This design was run with a modified .lib file in place of the original IHP SG13G2 PDK's. Gate delays, capacitances and power were changed (see the excerpt below), so these are not the results of the original IHP SG13G2. The PDK's .lef, .gds and wire RC files are unchanged.

## src/rtl/io_pkg.sv

```systemverilog
// Shared definitions for the I/O port responder slice.
//   out_state_e : output FSM encoding (StIdle = 0, StHold = 1)
//   DefDataW    : default byte width
//   DefDepth    : default output FIFO depth
//   EmptyRead   : value returned by an IN read when nothing is held
package io_pkg;

  typedef enum logic {
    StIdle = 1'b0,
    StHold = 1'b1
  } out_state_e;

  localparam int unsigned DefDataW = 8;
  localparam int unsigned DefDepth = 4;

  localparam logic [7:0] EmptyRead = 8'h00;

endpackage

```

## src/rtl/io_port_responder_if.sv

```systemverilog
// Bus bundle between the CPU/board side and io_port_responder.
//   CPU strobes : io_enable, io_write_enable, io_wdata, io_rdata
//   Out stream  : out_data, out_valid, out_ready
//   In capture  : in_data, in_valid, in_ready
//   Status      : fifo_full, ovf_flag, ovf_clr
//   tx_count    : present only when IO_TXCOUNT_EN is defined
// master = CPU/board side, slave = the responder.
interface io_port_responder_if #(
  parameter int unsigned DATA_W = 8
);
  logic              io_enable;
  logic              io_write_enable;
  logic [DATA_W-1:0] io_wdata;
  logic [DATA_W-1:0] io_rdata;
  logic [DATA_W-1:0] out_data;
  logic              out_valid;
  logic              out_ready;
  logic [DATA_W-1:0] in_data;
  logic              in_valid;
  logic              in_ready;
  logic              fifo_full;
  logic              ovf_flag;
  logic              ovf_clr;
`ifdef IO_TXCOUNT_EN
  logic [7:0]        tx_count;
`endif

  modport master (
    output io_enable, io_write_enable, io_wdata, out_ready, in_data, in_valid, ovf_clr,
    input
`ifdef IO_TXCOUNT_EN
           tx_count,
`endif
           io_rdata, out_data, out_valid, in_ready, fifo_full, ovf_flag
  );

  modport slave (
    input  io_enable, io_write_enable, io_wdata, out_ready, in_data, in_valid, ovf_clr,
    output
`ifdef IO_TXCOUNT_EN
           tx_count,
`endif
           io_rdata, out_data, out_valid, in_ready, fifo_full, ovf_flag
  );
endinterface

```

## src/rtl/io_sync_fifo.sv

```systemverilog
// Synchronous FIFO with simultaneous push/pop.
//   clk, reset_n : clock, async active-low reset
//   push, wdata  : write request and data; accepted when not full or when popping
//   pop          : remove head (ignored when empty)
//   head         : current head entry
//   full, empty  : occupancy flags
module io_sync_fifo import io_pkg::*; #(
  parameter int unsigned DATA_W = DefDataW,
  parameter int unsigned DEPTH  = DefDepth,
  parameter int unsigned PTR_W  = $clog2(DEPTH)
) (
  input  logic              clk,
  input  logic              reset_n,
  input  logic              push,
  input  logic              pop,
  input  logic [DATA_W-1:0] wdata,
  output logic [DATA_W-1:0] head,
  output logic              full,
  output logic              empty
);

  logic [DATA_W-1:0] mem_q [DEPTH];
  logic [PTR_W-1:0]  wr_ptr_q, rd_ptr_q;
  logic [PTR_W:0]    count_q;
  logic              do_push, do_pop;

  assign full    = (count_q == (PTR_W+1)'(DEPTH));
  assign empty   = (count_q == '0);
  assign do_pop  = pop & ~empty;
  // A pop frees the slot this edge, so a push into a full FIFO still lands.
  assign do_push = push & (~full | do_pop);
  assign head    = mem_q[rd_ptr_q];

  always_ff @(posedge clk or negedge reset_n) begin
    if (!reset_n) begin
      wr_ptr_q <= '0;
      rd_ptr_q <= '0;
      count_q  <= '0;
    end else begin
      if (do_push) wr_ptr_q <= wr_ptr_q + PTR_W'(1);
      if (do_pop)  rd_ptr_q <= rd_ptr_q + PTR_W'(1);
      case ({do_push, do_pop})
        2'b10:   count_q <= count_q + (PTR_W+1)'(1);
        2'b01:   count_q <= count_q - (PTR_W+1)'(1);
        default: count_q <= count_q;
      endcase
    end
  end

  always_ff @(posedge clk) begin
    if (do_push) mem_q[wr_ptr_q] <= wdata;
  end

endmodule

```

## src/rtl/io_port_responder.sv

```systemverilog
// Peripheral responder for CPU IN/OUT strobes.
//   clk, reset_n : clock, async active-low reset
//   bus (slave)  : OUT writes are queued in io_sync_fifo and streamed on
//                  out_data/out_valid/out_ready; IN reads return the byte held
//                  from in_data/in_valid (or 8'h00 when empty) on io_rdata.
//                  ovf_flag is sticky on a dropped write, cleared by ovf_clr.
// Optional: define IO_TXCOUNT_EN to add tx_count, a wrapping count of out handshakes.
module io_port_responder import io_pkg::*; #(
  parameter int unsigned DATA_W = DefDataW,
  parameter int unsigned DEPTH  = DefDepth,
  parameter int unsigned PTR_W  = $clog2(DEPTH)
) (
  input logic                 clk,
  input logic                 reset_n,
  io_port_responder_if.slave  bus
);

  out_state_e        state_q, state_d;
  logic [DATA_W-1:0] out_data_q, out_data_d;
  logic [DATA_W-1:0] hold_q, hold_d;
  logic              hold_full_q, hold_full_d;
  logic [DATA_W-1:0] rdata_q, rdata_d;
  logic              ovf_q;

  logic              push, rd, pop, drop, out_valid;
  logic              fifo_full, fifo_empty;
  logic [DATA_W-1:0] fifo_head;

  assign push = bus.io_enable & bus.io_write_enable;
  assign rd   = bus.io_enable & ~bus.io_write_enable;
  assign drop = push & fifo_full & ~pop;

  io_sync_fifo #(
    .DATA_W (DATA_W),
    .DEPTH  (DEPTH),
    .PTR_W  (PTR_W)
  ) u_fifo (
    .clk     (clk),
    .reset_n (reset_n),
    .push    (push),
    .pop     (pop),
    .wdata   (bus.io_wdata),
    .head    (fifo_head),
    .full    (fifo_full),
    .empty   (fifo_empty)
  );

  // Output FSM: state register
  always_ff @(posedge clk or negedge reset_n) begin
    if (!reset_n) begin
      state_q    <= StIdle;
      out_data_q <= '0;
    end else begin
      state_q    <= state_d;
      out_data_q <= out_data_d;
    end
  end

  // Output FSM: next state
  always_comb begin
    state_d = state_q;
    unique case (state_q)
      StIdle:  if (!fifo_empty) state_d = StHold;
      StHold:  if (bus.out_ready && fifo_empty) state_d = StIdle;
      default: state_d = StIdle;
    endcase
  end

  // Output FSM: outputs (pop strobe and next presented byte)
  always_comb begin
    pop        = 1'b0;
    out_data_d = out_data_q;
    unique case (state_q)
      StIdle: begin
        if (!fifo_empty) begin
          pop        = 1'b1;
          out_data_d = fifo_head;
        end
      end
      StHold: begin
        if (bus.out_ready && !fifo_empty) begin
          pop        = 1'b1;
          out_data_d = fifo_head;
        end
      end
      default: ;
    endcase
  end

  // out_valid derives from state so reset clears it asynchronously
  assign out_valid = (state_q == StHold);

  // Read path: a read frees the register, but a capture only happens if it
  // was empty before the edge, so a same-cycle offer is not taken while full.
  always_comb begin
    hold_d      = hold_q;
    hold_full_d = hold_full_q;
    rdata_d     = rdata_q;
    if (rd) begin
      rdata_d     = hold_full_q ? hold_q : DATA_W'(EmptyRead);
      hold_full_d = 1'b0;
    end
    if (bus.in_valid && !hold_full_q) begin
      hold_d      = bus.in_data;
      hold_full_d = 1'b1;
    end
  end

  always_ff @(posedge clk or negedge reset_n) begin
    if (!reset_n) begin
      hold_q      <= '0;
      hold_full_q <= 1'b0;
      rdata_q     <= '0;
      ovf_q       <= 1'b0;
    end else begin
      hold_q      <= hold_d;
      hold_full_q <= hold_full_d;
      rdata_q     <= rdata_d;
      if (bus.ovf_clr)   ovf_q <= 1'b0;
      else if (drop)     ovf_q <= 1'b1;
    end
  end

`ifdef IO_TXCOUNT_EN
  logic [7:0] tx_count_q;

  always_ff @(posedge clk or negedge reset_n) begin
    if (!reset_n) begin
      tx_count_q <= 8'd0;
    end else if (out_valid && bus.out_ready) begin
      tx_count_q <= tx_count_q + 8'd1;
    end
  end

  assign bus.tx_count = tx_count_q;
`endif

  assign bus.out_valid = out_valid;
  assign bus.out_data  = out_data_q;
  assign bus.io_rdata  = rdata_q;
  assign bus.in_ready  = ~hold_full_q;
  assign bus.fifo_full = fifo_full;
  assign bus.ovf_flag  = ovf_q;

endmodule

```

## src/flat_wrapper.sv

```systemverilog
// flat-port wrapper written by rule: the top's interface ports become plain ports
module io_port_responder_flat import io_pkg::*;
#(
  parameter int unsigned DATA_W = DefDataW,
  parameter int unsigned DEPTH  = DefDepth,
  parameter int unsigned PTR_W  = $clog2(DEPTH)
)
  (clk, reset_n, bus_io_enable, bus_io_write_enable, bus_io_wdata, bus_out_ready, bus_in_data, bus_in_valid, bus_ovf_clr, bus_io_rdata, bus_out_data, bus_out_valid, bus_in_ready, bus_fifo_full, bus_ovf_flag);
  io_port_responder_if #(.DATA_W(DATA_W)) bus_i ();
  input logic clk;
  input logic reset_n;
  input wire logic [$bits(bus_i.io_enable)-1:0] bus_io_enable;
  input wire logic [$bits(bus_i.io_write_enable)-1:0] bus_io_write_enable;
  input wire logic [$bits(bus_i.io_wdata)-1:0] bus_io_wdata;
  input wire logic [$bits(bus_i.out_ready)-1:0] bus_out_ready;
  input wire logic [$bits(bus_i.in_data)-1:0] bus_in_data;
  input wire logic [$bits(bus_i.in_valid)-1:0] bus_in_valid;
  input wire logic [$bits(bus_i.ovf_clr)-1:0] bus_ovf_clr;
  output wire logic [$bits(bus_i.io_rdata)-1:0] bus_io_rdata;
  output wire logic [$bits(bus_i.out_data)-1:0] bus_out_data;
  output wire logic [$bits(bus_i.out_valid)-1:0] bus_out_valid;
  output wire logic [$bits(bus_i.in_ready)-1:0] bus_in_ready;
  output wire logic [$bits(bus_i.fifo_full)-1:0] bus_fifo_full;
  output wire logic [$bits(bus_i.ovf_flag)-1:0] bus_ovf_flag;
  assign bus_i.io_enable = bus_io_enable;
  assign bus_i.io_write_enable = bus_io_write_enable;
  assign bus_i.io_wdata = bus_io_wdata;
  assign bus_i.out_ready = bus_out_ready;
  assign bus_i.in_data = bus_in_data;
  assign bus_i.in_valid = bus_in_valid;
  assign bus_i.ovf_clr = bus_ovf_clr;
  assign bus_io_rdata = bus_i.io_rdata;
  assign bus_out_data = bus_i.out_data;
  assign bus_out_valid = bus_i.out_valid;
  assign bus_in_ready = bus_i.in_ready;
  assign bus_fifo_full = bus_i.fifo_full;
  assign bus_ovf_flag = bus_i.ovf_flag;
  io_port_responder #(.DATA_W(DATA_W), .DEPTH(DEPTH), .PTR_W(PTR_W)) u_core (.clk(clk), .reset_n(reset_n), .bus(bus_i));
endmodule
```

## config.mk

```make
export PLATFORM = ihp-sg13g2
export DESIGN_NAME = io_port_responder_flat
export DESIGN_NICKNAME = d
export VERILOG_FILES = /design/src/rtl/io_pkg.sv /design/src/rtl/io_port_responder_if.sv /design/src/rtl/io_sync_fifo.sv /design/src/rtl/io_port_responder.sv /design/src/flat_wrapper.sv
export SDC_FILE = /design/constraint.sdc
export NUM_CORES = 1
export LEC_CHECK = 0
export ABC_AREA = 1
export BUFFER_PORTS_ARGS = -buffer_cell sg13g2_buf_1
export CORE_MARGIN = 20
export CORE_UTILIZATION = 55
export DETAILED_ROUTE_END_ITERATION = 8
export LIB_FILES = /design/modified/sg13g2_stdcell_typ_1p20V_25C.lib
export PLACE_DENSITY = 0.84
export SETUP_SLACK_MARGIN = 0.02
export SKIP_LAST_GASP = 1
export SYNTH_ARGS = -nofsm -noshare
export SYNTH_HDL_FRONTEND = slang
export SYNTH_SLANG_ARGS = --single-unit
```

## constraint.sdc

```tcl
create_clock -name clk -period 1.7 [get_ports clk]
set_input_delay 0.17 -clock clk [delete_from_list [all_inputs] [get_ports clk]]
set_output_delay 0.17 -clock clk [all_outputs]
set_load 0.01 [all_outputs]
```

## ihp-sg13g2_excerpts/config.mk

```make
# Excerpt of ihp-sg13g2/config.mk
# A value set with ?= is a default, which the design's own settings replace.
export DONT_USE_CELLS += \
sg13g2_lgcp_1 \
sg13g2_sighold \
sg13g2_slgcp_1 \
sg13g2_dfrbp_2
export IO_PLACER_V ?= Metal2
export IO_PLACER_H ?= Metal3
export CORE_MARGIN ?= 17.5
export PLACE_DENSITY ?= 0.65
export MIN_ROUTING_LAYER    ?= Metal2
export MAX_ROUTING_LAYER    ?= Metal5
```

## ihp-sg13g2_excerpts/tech.lef

```lef
# Excerpt of ihp-sg13g2/lef/sg13g2_tech.lef
LAYER Metal1
  TYPE ROUTING ;
  DIRECTION HORIZONTAL ;
  PITCH 0.42 ;
  WIDTH 0.16 ;
END Metal1
LAYER Metal2
  TYPE ROUTING ;
  DIRECTION VERTICAL ;
  PITCH 0.48 ;
  WIDTH 0.20 ;
END Metal2
LAYER Metal3
  TYPE ROUTING ;
  DIRECTION HORIZONTAL ;
  PITCH 0.42 ;
  WIDTH 0.20 ;
END Metal3
LAYER Metal4
  TYPE ROUTING ;
  DIRECTION VERTICAL ;
  PITCH 0.48 ;
  WIDTH 0.20 ;
END Metal4
LAYER Metal5
  TYPE ROUTING ;
  DIRECTION HORIZONTAL ;
  PITCH 0.42 ;
  WIDTH 0.20 ;
END Metal5
# Excerpt of ihp-sg13g2/lef/sg13g2_stdcell.lef
SITE CoreSite
  CLASS CORE ;
  SIZE 0.48 BY 3.78 ;
END CoreSite
```

## ihp-sg13g2_excerpts/setRC.tcl

```tcl
# Excerpt of ihp-sg13g2/setRC.tcl
# kohm/um and pF/um, for estimates until the routed wires are extracted.
set_layer_rc -layer Metal2 -resistance 2.53519E-03 -capacitance 1.69121E-04
set_layer_rc -layer Metal3 -resistance 1.54329E-03 -capacitance 1.82832E-04
set_layer_rc -layer Metal4 -resistance 6.31424E-04 -capacitance 1.66454E-04
set_layer_rc -layer Metal5 -resistance 6.84051E-04 -capacitance 8.57431E-05
set_wire_rc -signal -resistance 2.07259E-03 -capacitance 1.73072E-04
set_wire_rc -clock -resistance 2.48603E-03 -capacitance 1.44812E-04
```

## ihp-sg13g2_excerpts/modified/cells.lib

```liberty
/* modified .lib: these are not the original PDK's values */
/* An excerpt, not the whole library; the values are the modified ones that the flow read. Cells:
   for some kinds of gate, the type with the most instances after synthesis. It also covers part of
   the worst setup path after layout. Some of that path's arcs have their delay table, with only the
   index points near the path's slews and loads. The other tables are samples, cut to their first
   index points. Other cells, attributes and tables are omitted. */
/* /design/modified/sg13g2_stdcell_typ_1p20V_25C.lib (modified) */
library (sg13g2_stdcell_typ_1p20V_25C) {
  delay_model : table_lookup;
  capacitive_load_unit (1,pf);
  leakage_power_unit : "1pW";
  time_unit : "1ns";
  voltage_unit : "1V";
  nom_voltage : 1.2;
  power_lut_template (POWER_7x7ds1) {
    variable_1 : input_transition_time;
    variable_2 : total_output_net_capacitance;
  }
  lu_table_template (TIMING_DELAY_7x7ds1) {
    variable_1 : input_net_transition;
    variable_2 : total_output_net_capacitance;
  }
  power_lut_template (passive_POWER_7x1ds1) {
    variable_1 : input_transition_time;
  }
  cell (sg13g2_a21oi_1) {
    area : 9.072;
    cell_leakage_power : 97.3055;
    pin (Y) {
      direction : "output";
      function : "!((A1*A2)+B1)";
      max_capacitance : 0.3;
      timing () {
        related_pin : "A1";
        timing_sense : negative_unate;
        timing_type : combinational;
        cell_rise (TIMING_DELAY_7x7ds1) {
          index_1 ("0.0186, 0.0966, 0.174");
          index_2 ("0.001, 0.0234, 0.039");
          values ( \
            "0.0516012, 0.196573, 0.29561", \
            "0.0799126, 0.232278, 0.331781", \
            "0.0954103, 0.262297, 0.363066" \
          );
        }
      }
    }
    pin (A1) {
      direction : "input";
      capacitance : 0.00334545;
    }
    pin (A2) {
      direction : "input";
      capacitance : 0.00338493;
    }
    pin (B1) {
      direction : "input";
      capacitance : 0.0031949;
    }
  }
  cell (sg13g2_and3_1) {
    area : 12.7008;
    cell_leakage_power : 95.3303;
    pin (X) {
      direction : "output";
      function : "(A*B*C)";
      max_capacitance : 0.3;
      timing () {
        related_pin : "A";
        timing_sense : positive_unate;
        timing_type : combinational;
        cell_rise (TIMING_DELAY_7x7ds1) {
          index_1 ("0.0186, 0.0966");
          index_2 ("0.001, 0.0234");
          values ( \
            "0.108779, 0.200265", \
            "0.147257, 0.23936" \
          );
        }
      }
    }
    pin (A) {
      direction : "input";
      capacitance : 0.00223143;
    }
    pin (B) {
      direction : "input";
      capacitance : 0.00221268;
    }
    pin (C) {
      direction : "input";
      capacitance : 0.00221978;
    }
  }
  cell (sg13g2_buf_4) {
    area : 14.5152;
    cell_leakage_power : 232.774;
    pin (X) {
      direction : "output";
      function : "A";
      max_capacitance : 1.2;
    }
    pin (A) {
      direction : "input";
      capacitance : 0.00351704;
    }
  }
  cell (sg13g2_buf_8) {
    area : 23.5872;
    pin (X) {
      direction : "output";
      function : "A";
      max_capacitance : 2.4;
      timing () {
        related_pin : "A";
        timing_sense : positive_unate;
        timing_type : combinational;
        cell_rise (TIMING_DELAY_7x7ds1) {
          index_1 ("0.0186, 0.0966");
          index_2 ("0.001, 0.1872");
          values ( \
            "0.0977732, 0.225244", \
            "0.163937, 0.293466" \
          );
        }
      }
    }
    pin (A) {
      direction : "input";
      capacitance : 0.00813749;
    }
  }
  cell (sg13g2_dfrbpq_1) {
    area : 48.9888;
    cell_leakage_power : 408.413;
    pin (Q) {
      direction : "output";
      function : "IQ";
      max_capacitance : 0.3;
    }
    pin (CLK) {
      direction : "input";
      capacitance : 0.0034621;
      internal_power () {
        rise_power (passive_POWER_7x1ds1) {
          index_1 ("0.0186, 0.0966");
          values ( \
            "0.00950025, 0.00916803" \
          );
        }
      }
    }
    pin (D) {
      direction : "input";
      capacitance : 0.00177452;
    }
    pin (RESET_B) {
      direction : "input";
      capacitance : 0.00635832;
    }
    ff (IQ,IQN) {
      clear : "RESET_B'";
      clocked_on : "CLK";
      next_state : "D";
    }
  }
  cell (sg13g2_dfrbpq_2) {
    area : 50.8032;
    pin (Q) {
      direction : "output";
      function : "IQ";
      max_capacitance : 0.6;
      timing () {
        related_pin : "CLK";
        timing_sense : non_unate;
        timing_type : rising_edge;
        cell_fall (TIMING_DELAY_7x7ds1) {
          index_1 ("0.0186, 0.0966");
          index_2 ("0.001, 0.0468");
          values ( \
            "0.291893, 0.401046", \
            "0.357653, 0.46668" \
          );
        }
      }
    }
    pin (CLK) {
      direction : "input";
      capacitance : 0.00347382;
    }
    pin (D) {
      direction : "input";
      capacitance : 0.0017791;
    }
    pin (RESET_B) {
      direction : "input";
      capacitance : 0.0064134;
    }
    ff (IQ,IQN) {
      clear : "RESET_B'";
      clocked_on : "CLK";
      next_state : "D";
    }
  }
  cell (sg13g2_inv_1) {
    area : 5.4432;
    cell_leakage_power : 68.6735;
    pin (Y) {
      direction : "output";
      function : "!(A)";
      max_capacitance : 0.3;
    }
    pin (A) {
      direction : "input";
      capacitance : 0.00243733;
    }
  }
  cell (sg13g2_inv_2) {
    area : 7.2576;
    pin (Y) {
      direction : "output";
      function : "!(A)";
      max_capacitance : 0.6;
      timing () {
        related_pin : "A";
        timing_sense : negative_unate;
        timing_type : combinational;
        cell_rise (TIMING_DELAY_7x7ds1) {
          index_1 ("0.0966, 0.174");
          index_2 ("0.001, 0.0468");
          values ( \
            "0.0478022, 0.179937", \
            "0.0586836, 0.227349" \
          );
        }
      }
    }
    pin (A) {
      direction : "input";
      capacitance : 0.00482365;
    }
  }
  cell (sg13g2_mux2_1) {
    area : 18.144;
    cell_leakage_power : 157.657;
    pin (X) {
      direction : "output";
      function : "(!S*A0)+(S*A1)";
      max_capacitance : 0.3;
      timing () {
        related_pin : "A0";
        timing_sense : positive_unate;
        timing_type : combinational;
        cell_rise (TIMING_DELAY_7x7ds1) {
          index_1 ("0.0186, 0.0966, 0.174");
          index_2 ("0.001, 0.0234");
          values ( \
            "0.0707639, 0.134018", \
            "0.102573, 0.166126", \
            "0.12422, 0.188572" \
          );
        }
      }
      internal_power () {
        related_pin : "S";
        rise_power (POWER_7x7ds1) {
          index_1 ("0.0186, 0.0966");
          index_2 ("0.001, 0.0234, 0.039");
          values ( \
            "0.0109829, 0.0114434, 0.0114767", \
            "0.0108724, 0.0113095, 0.0113802" \
          );
        }
      }
    }
    pin (A0) {
      direction : "input";
      capacitance : 0.00258591;
    }
    pin (A1) {
      direction : "input";
      capacitance : 0.00268269;
    }
    pin (S) {
      direction : "input";
      capacitance : 0.00469679;
    }
  }
  cell (sg13g2_nand2_1) {
    area : 7.2576;
    cell_leakage_power : 75.5584;
    pin (Y) {
      direction : "output";
      function : "!(A*B)";
      max_capacitance : 0.3;
    }
    pin (A) {
      direction : "input";
      capacitance : 0.00308795;
    }
    pin (B) {
      direction : "input";
      capacitance : 0.00318659;
    }
  }
  cell (sg13g2_nand2_2) {
    area : 10.8864;
    pin (Y) {
      direction : "output";
      function : "!(A*B)";
      max_capacitance : 0.6;
      timing () {
        related_pin : "A";
        timing_sense : negative_unate;
        timing_type : combinational;
        cell_fall (TIMING_DELAY_7x7ds1) {
          index_1 ("0.0966, 0.174, 0.3294");
          index_2 ("0.001, 0.0468");
          values ( \
            "0.0807826, 0.282009", \
            "0.100363, 0.341699", \
            "0.126717, 0.435612" \
          );
        }
      }
    }
    pin (A) {
      direction : "input";
      capacitance : 0.00598303;
    }
    pin (B) {
      direction : "input";
      capacitance : 0.00611305;
    }
  }
  cell (sg13g2_nor2_1) {
    area : 7.2576;
    cell_leakage_power : 53.071;
    pin (Y) {
      direction : "output";
      function : "!(A+B)";
      max_capacitance : 0.3;
      internal_power () {
        related_pin : "B";
        rise_power (POWER_7x7ds1) {
          index_1 ("0.0186, 0.0966, 0.174");
          index_2 ("0.001, 0.0234");
          values ( \
            "0.00163174, 0.00193694", \
            "0.00157081, 0.00175191", \
            "0.00168337, 0.00173576" \
          );
        }
      }
    }
    pin (A) {
      direction : "input";
      capacitance : 0.00349678;
    }
    pin (B) {
      direction : "input";
      capacitance : 0.00335692;
    }
  }
  cell (sg13g2_nor2_2) {
    area : 10.8864;
    pin (Y) {
      direction : "output";
      function : "!(A+B)";
      max_capacitance : 0.3;
      timing () {
        related_pin : "A";
        timing_sense : negative_unate;
        timing_type : combinational;
        cell_rise (TIMING_DELAY_7x7ds1) {
          index_1 ("0.0186, 0.0966, 0.174");
          index_2 ("0.001, 0.0234");
          values ( \
            "0.0382128, 0.103017", \
            "0.0608463, 0.132791", \
            "0.0723527, 0.155908" \
          );
        }
      }
    }
    pin (A) {
      direction : "input";
      capacitance : 0.00667382;
    }
    pin (B) {
      direction : "input";
      capacitance : 0.00644497;
    }
  }
  cell (sg13g2_o21ai_1) {
    area : 9.072;
    cell_leakage_power : 86.1152;
    pin (Y) {
      direction : "output";
      function : "!((A1+A2)*B1)";
      max_capacitance : 0.3;
      timing () {
        related_pin : "A1";
        timing_sense : negative_unate;
        timing_type : combinational;
        cell_rise (TIMING_DELAY_7x7ds1) {
          index_1 ("0.0186, 0.0966");
          index_2 ("0.001, 0.0234");
          values ( \
            "0.106278, 0.355567", \
            "0.151604, 0.407091" \
          );
        }
      }
    }
    pin (A1) {
      direction : "input";
      capacitance : 0.00360756;
    }
    pin (A2) {
      direction : "input";
      capacitance : 0.00357444;
    }
    pin (B1) {
      direction : "input";
      capacitance : 0.0034343;
    }
  }
  cell (sg13g2_tiehi) {
    area : 7.2576;
    cell_leakage_power : 51.6788;
    pin (L_HI) {
      direction : "output";
      function : "1";
    }
  }
  cell (sg13g2_xnor2_1) {
    area : 14.5152;
    cell_leakage_power : 126.599;
    pin (Y) {
      direction : "output";
      function : "!(A^B)";
      max_capacitance : 0.3;
      timing () {
        related_pin : "A";
        timing_sense : non_unate;
        timing_type : combinational;
        cell_rise (TIMING_DELAY_7x7ds1) {
          index_1 ("0.0186, 0.0966, 0.174");
          index_2 ("0.001, 0.0234");
          values ( \
            "0.0500444, 0.171502", \
            "0.0753828, 0.201096", \
            "0.0911234, 0.226658" \
          );
        }
      }
    }
    pin (A) {
      direction : "input";
      capacitance : 0.00550935;
    }
    pin (B) {
      direction : "input";
      capacitance : 0.00498654;
    }
  }
}
```

Results with the modified .lib:
# The excerpt's cells in the synthesized netlist
# synth_cells_by_type
cell_type	count	area_um2
nor2_1	97	704.0
dfrbpq_1	66	3233.3
a21oi_1	26	235.9
inv_1	20	108.9
mux2_1	15	272.2
xnor2_1	7	101.6
and3_1	7	88.9
buf_4	5	72.6
nor2_2	5	54.4
buf_8	3	70.8
nand2_1	3	21.8
inv_2	2	14.5
nand2_2	1	10.9
o21ai_1	1	9.1
tiehi	1	7.3
types not in the excerpt (10)	62	751.2
total	321	5757.1

# Slew, load and delay along the final worst setup path
# Extracted parasitics: loads include the wires, and delays are computed at the effective capacitance, not at the whole load.
# layout_path_start
path_type	register to output
launch_clock_arrival_ns	0.6312
# layout_arcs
cell_type	pins	edge_in_out	wire_delay_in_ns	input_slew_ns	fanout	load_pF	arc_delay_ns	out_arrival_ns
dfrbpq_2	CLK to Q	rise to fall	0.0000	0.0720	4	0.0257	0.3954	1.0266
nor2_2	A to Y	fall to rise	0.0005	0.0907	2	0.0188	0.1158	1.1430
nand2_2	A to Y	rise to fall	0.0004	0.0989	2	0.0166	0.1500	1.2934
inv_2	A to Y	fall to rise	0.0003	0.1175	1	0.0106	0.0806	1.3742
buf_8	A to X	rise to rise	0.0001	0.0631	1	0.0151	0.1452	1.5196
# layout_capture
arrival_ns	1.5199
required_time_ns	1.5300
path_slack_ns	0.0101

Results with the modified .lib:
==> qor.csv <==
stage,metric,value,unit
status,outcome,finished with violations,
status,violations,fanout limit,
grt,antenna_found_initial,0,
finish,final_cell_mix,"96 x nor2_1, 62 x buf_1, 62 x dfrbpq_1, 32 x tiehi, 30 x nor3_1",
yosys,yosysWarningCount,1,
placement,port_buffers,42,
die,fp.dieW,142,um
worst_setup_path,arrival,1520,ps
yosys,ys_ff_latch,66,
clock_network,cts_root_buf,buf_4,
die,io_pins,43,
clock_network,cts.sinks,66,
drt,dr.pass1.iters,4,
clock_network,cts-buffers-inserted,17,
yosys,synth_cell_types,25,
min_path,hold_path.class,in2reg,
grt,gr-usage-all-layers,7.93,%
sta,drv_slew,0,
drt,drt-metal2-wl,6450,um
power_and_ir_drop,p_leak,188,nW
sta,fin_crit_sh,99.4,%
die,rows,26,
worst_setup_path,endpoint_kind,output port,
yosys,synthTopCellsByArea,"dfrbpq_1 56%, nor2_1 12%, mux2_1 4.7%",
placement,gp_congestion,0.483,
worst_setup_path,crit_required,1530,ps
finish,final_area,0.00734,mm^2
yosys,synth_area_per_cell,17.9,um^2
clock_network,clock_latency,640,ps
finish,nets,476,
yosys,syn-cell-area,0.00576,mm^2
drt,wirelength,11400,um
grt,grt-ovfl-total,0,
sta,skew,7.14,ps
yosys,synth.largest_area_cell,dfrbpq_1,
die,core-area,0.0100,mm^2
power_and_ir_drop,power,5.98,mW
grt,grt_pass1_vias,2591,
finish,fin_util,73.4,%
grt,grt_start_max_net_pins,17,
worst_setup_path,crit_path_start_kind,flop,
placement,dpl-instance-area,0.00633,mm^2
die,initial_utilization,57.6,%
placement,hpwlAfterDp,7440,um
min_path,hold-path-endpoint,u_core.u_fifo.wr_ptr_q[0]$_DFFE_PN0P_,
drt,drc,0,
power_and_ir_drop,powerDensity,815,mW/mm^2
drt,drt-initial-drc-count,195,
finish,multi_input_area,0.00212,mm^2
drt,dr_wl_metal3,4490,um
min_path,whs_path_depth,6,
clock_network,clk_pin_slew_worst_paths,70,ps
finish,final_common_cell,nor2_1,
power_and_ir_drop,peakVddDrop,0.0142,V
grt,grt_pass1_wl,17300,um
finish,register_area,0.00324,mm^2
worst_setup_path,reg2reg_from,u_core.u_fifo.count_q[0]$_DFFE_PN0P_,
sta,finalHoldViolCount,0,
sta,setup_ws,10.1,ps
yosys,netlist.area_leader.share,56.2,%
drt,ant_nets,0,
min_path,hold_path.startpoint,bus_io_enable,
worst_setup_path,critPathMaxFanout,4,
clock_network,cts_tree,built,
finish,antenna_cells,0,
yosys,synthCells,321,
worst_setup_path,r2r_setup_slack,100,ps
clock_network,ctsLongestPathBuffers,2,
sta,worstMarginPinSlew,457,ps
sta,relSlewSlack,81.8,%
die,taps,0,
worst_setup_path,ff2ff_path_depth,8,
drt,drt-wirelength-per-cell,24.5,um
drt,maxUsedRoutingLayer,Metal5,
die,fp.dieH,142,um
sta,finalSetupViolations,0,
sta,rsz0062_at_grt,true,
sta,drv_fanout,1,
finish,final_cells,465,
sta,finalCriticalPeriod,1690,ps
die,die-area,0.0203,mm^2
placement,pre_cts_slack,172,ps
clock_network,h-tree-depth,4,
finish,syn_to_final_growth,27.5,%
job,max_cap_violations,0,
drt,via_count,2626,
worst_setup_path,r2r-end,u_core.u_fifo.mem_q[0][3]$_DFFE_PP_,
finish,fillers,393,
yosys,yosysSeqAreaShare,56.2,%
placement,place_inst,410,
worst_setup_path,critPathKind,reg2out,
drt,metal4_length,446,um
drt,vias_per_cell,5.65,
sta,fmax,592,MHz
finish,layout-drive-gt1-share,17.0,%
[registers in the layout (all words and copies together), names as in the netlist]
| signal | cells |
|---|---|
| u_core.hold_q | 8 |
| u_core.u_fifo.wr_ptr_q | 2 |
| u_core.bus.out_data | 8 |
| u_core.hold_full_q | 1 |
| u_core.bus.io_rdata | 8 |
| u_core.u_fifo.mem_q | 32 |
| u_core.bus.ovf_flag | 1 |
| u_core.u_fifo.rd_ptr_q | 2 |
| u_core.bus.out_valid | 1 |
| u_core.u_fifo.count_q | 3 |
[routing by layer]
metal / vias up / GRT usage, %
Metal1: 1346 / -
Metal2: 1200 / 21.9
Metal3: 75 / 11.1
Metal4: 5 / 0.140
Metal5: - / 0
[report_power, final]
part           switching, mW  internal [mW]
combinational          0.891          0.623
sequential             0.291           2.58
clock                  0.512           1.09
[kinds of logic (layout without fill, tap and decap cells)]
kind of cell	count (synthesis)	count (layout)	synth area share [%]
multiplexers	15	15	4.73
flip-flops	66	66	56.2
other	1	32	0.126
AND/OR/NAND/NOR	167	167	26.1
AO/OA/AOI/OAI	27	27	4.25
buffers and inverters	38	151	6.90
XOR/XNOR	7	7	1.76
[stage by stage]
| stage | TNS (ps) | hold slack, ps |
|---|---|---|
| after floorplan | 0 | 253 |
| after global placement | 0 | 372 |
| after detailed placement | 0 | 380 |
| after CTS | 0 | 18.6 |
| after global routing | -62.2 | 28.1 |
| final | 0 | 64.5 |
[synth_stat cells, drive strengths merged]
cell / number
nor2: 102
dfrbpq: 66
nor3: 46
a21oi: 26
inv: 26
mux2: 15
buf: 12
and3: 7
xnor2: 7
nor2b: 5
nand2: 4
nor4: 2
nand2b: 1
o21ai: 1
tiehi: 1
[repair_timing]
item,in CTS,in global routing
hold buffers,21,0
gates cloned,0,0
gates resized for setup,7,4
pin swaps,0,0
hold endpoints to repair,42,0
setup buffers,0,3
setup endpoints to repair,2,4
[worst max-delay path by stage]
stage	cells past startpoint	endpoint	slack [ps]	startpoint
final	4	bus_fifo_full	10	u_core.u_fifo.count_q[0]$_DFFE_PN0P_
after global routing	4	bus_fifo_full	-60	u_core.u_fifo.count_q[1]$_DFFE_PN0P_
after floorplan	8	u_core.u_fifo.mem_q[1][2]$_DFFE_PP_	370	u_core.u_fifo.count_q[0]$_DFFE_PN0P_
after global placement	8	u_core.u_fifo.mem_q[1][0]$_DFFE_PP_	240	u_core.u_fifo.count_q[0]$_DFFE_PN0P_
after detailed placement	8	u_core.u_fifo.mem_q[0][3]$_DFFE_PP_	170	u_core.u_fifo.count_q[0]$_DFFE_PN0P_
after CTS	4	bus_fifo_full	30	u_core.u_fifo.count_q[0]$_DFFE_PN0P_
[worst max-delay path, stage by stage, from the launching register on]
cell	delay, ps
dfrbpq_2	400
nor2_2	120
nand2_2	150
inv_2	80
buf_8	150
[layout make-up]
cell class	instances	area share, %
sequential	66	44.2
multi-input combinational	216	28.9
timing repair buffer	94	13.2
clock buffer	31	8.11
tie	32	3.16
inverter	26	2.50
Power figures use the tool's default switching activity.
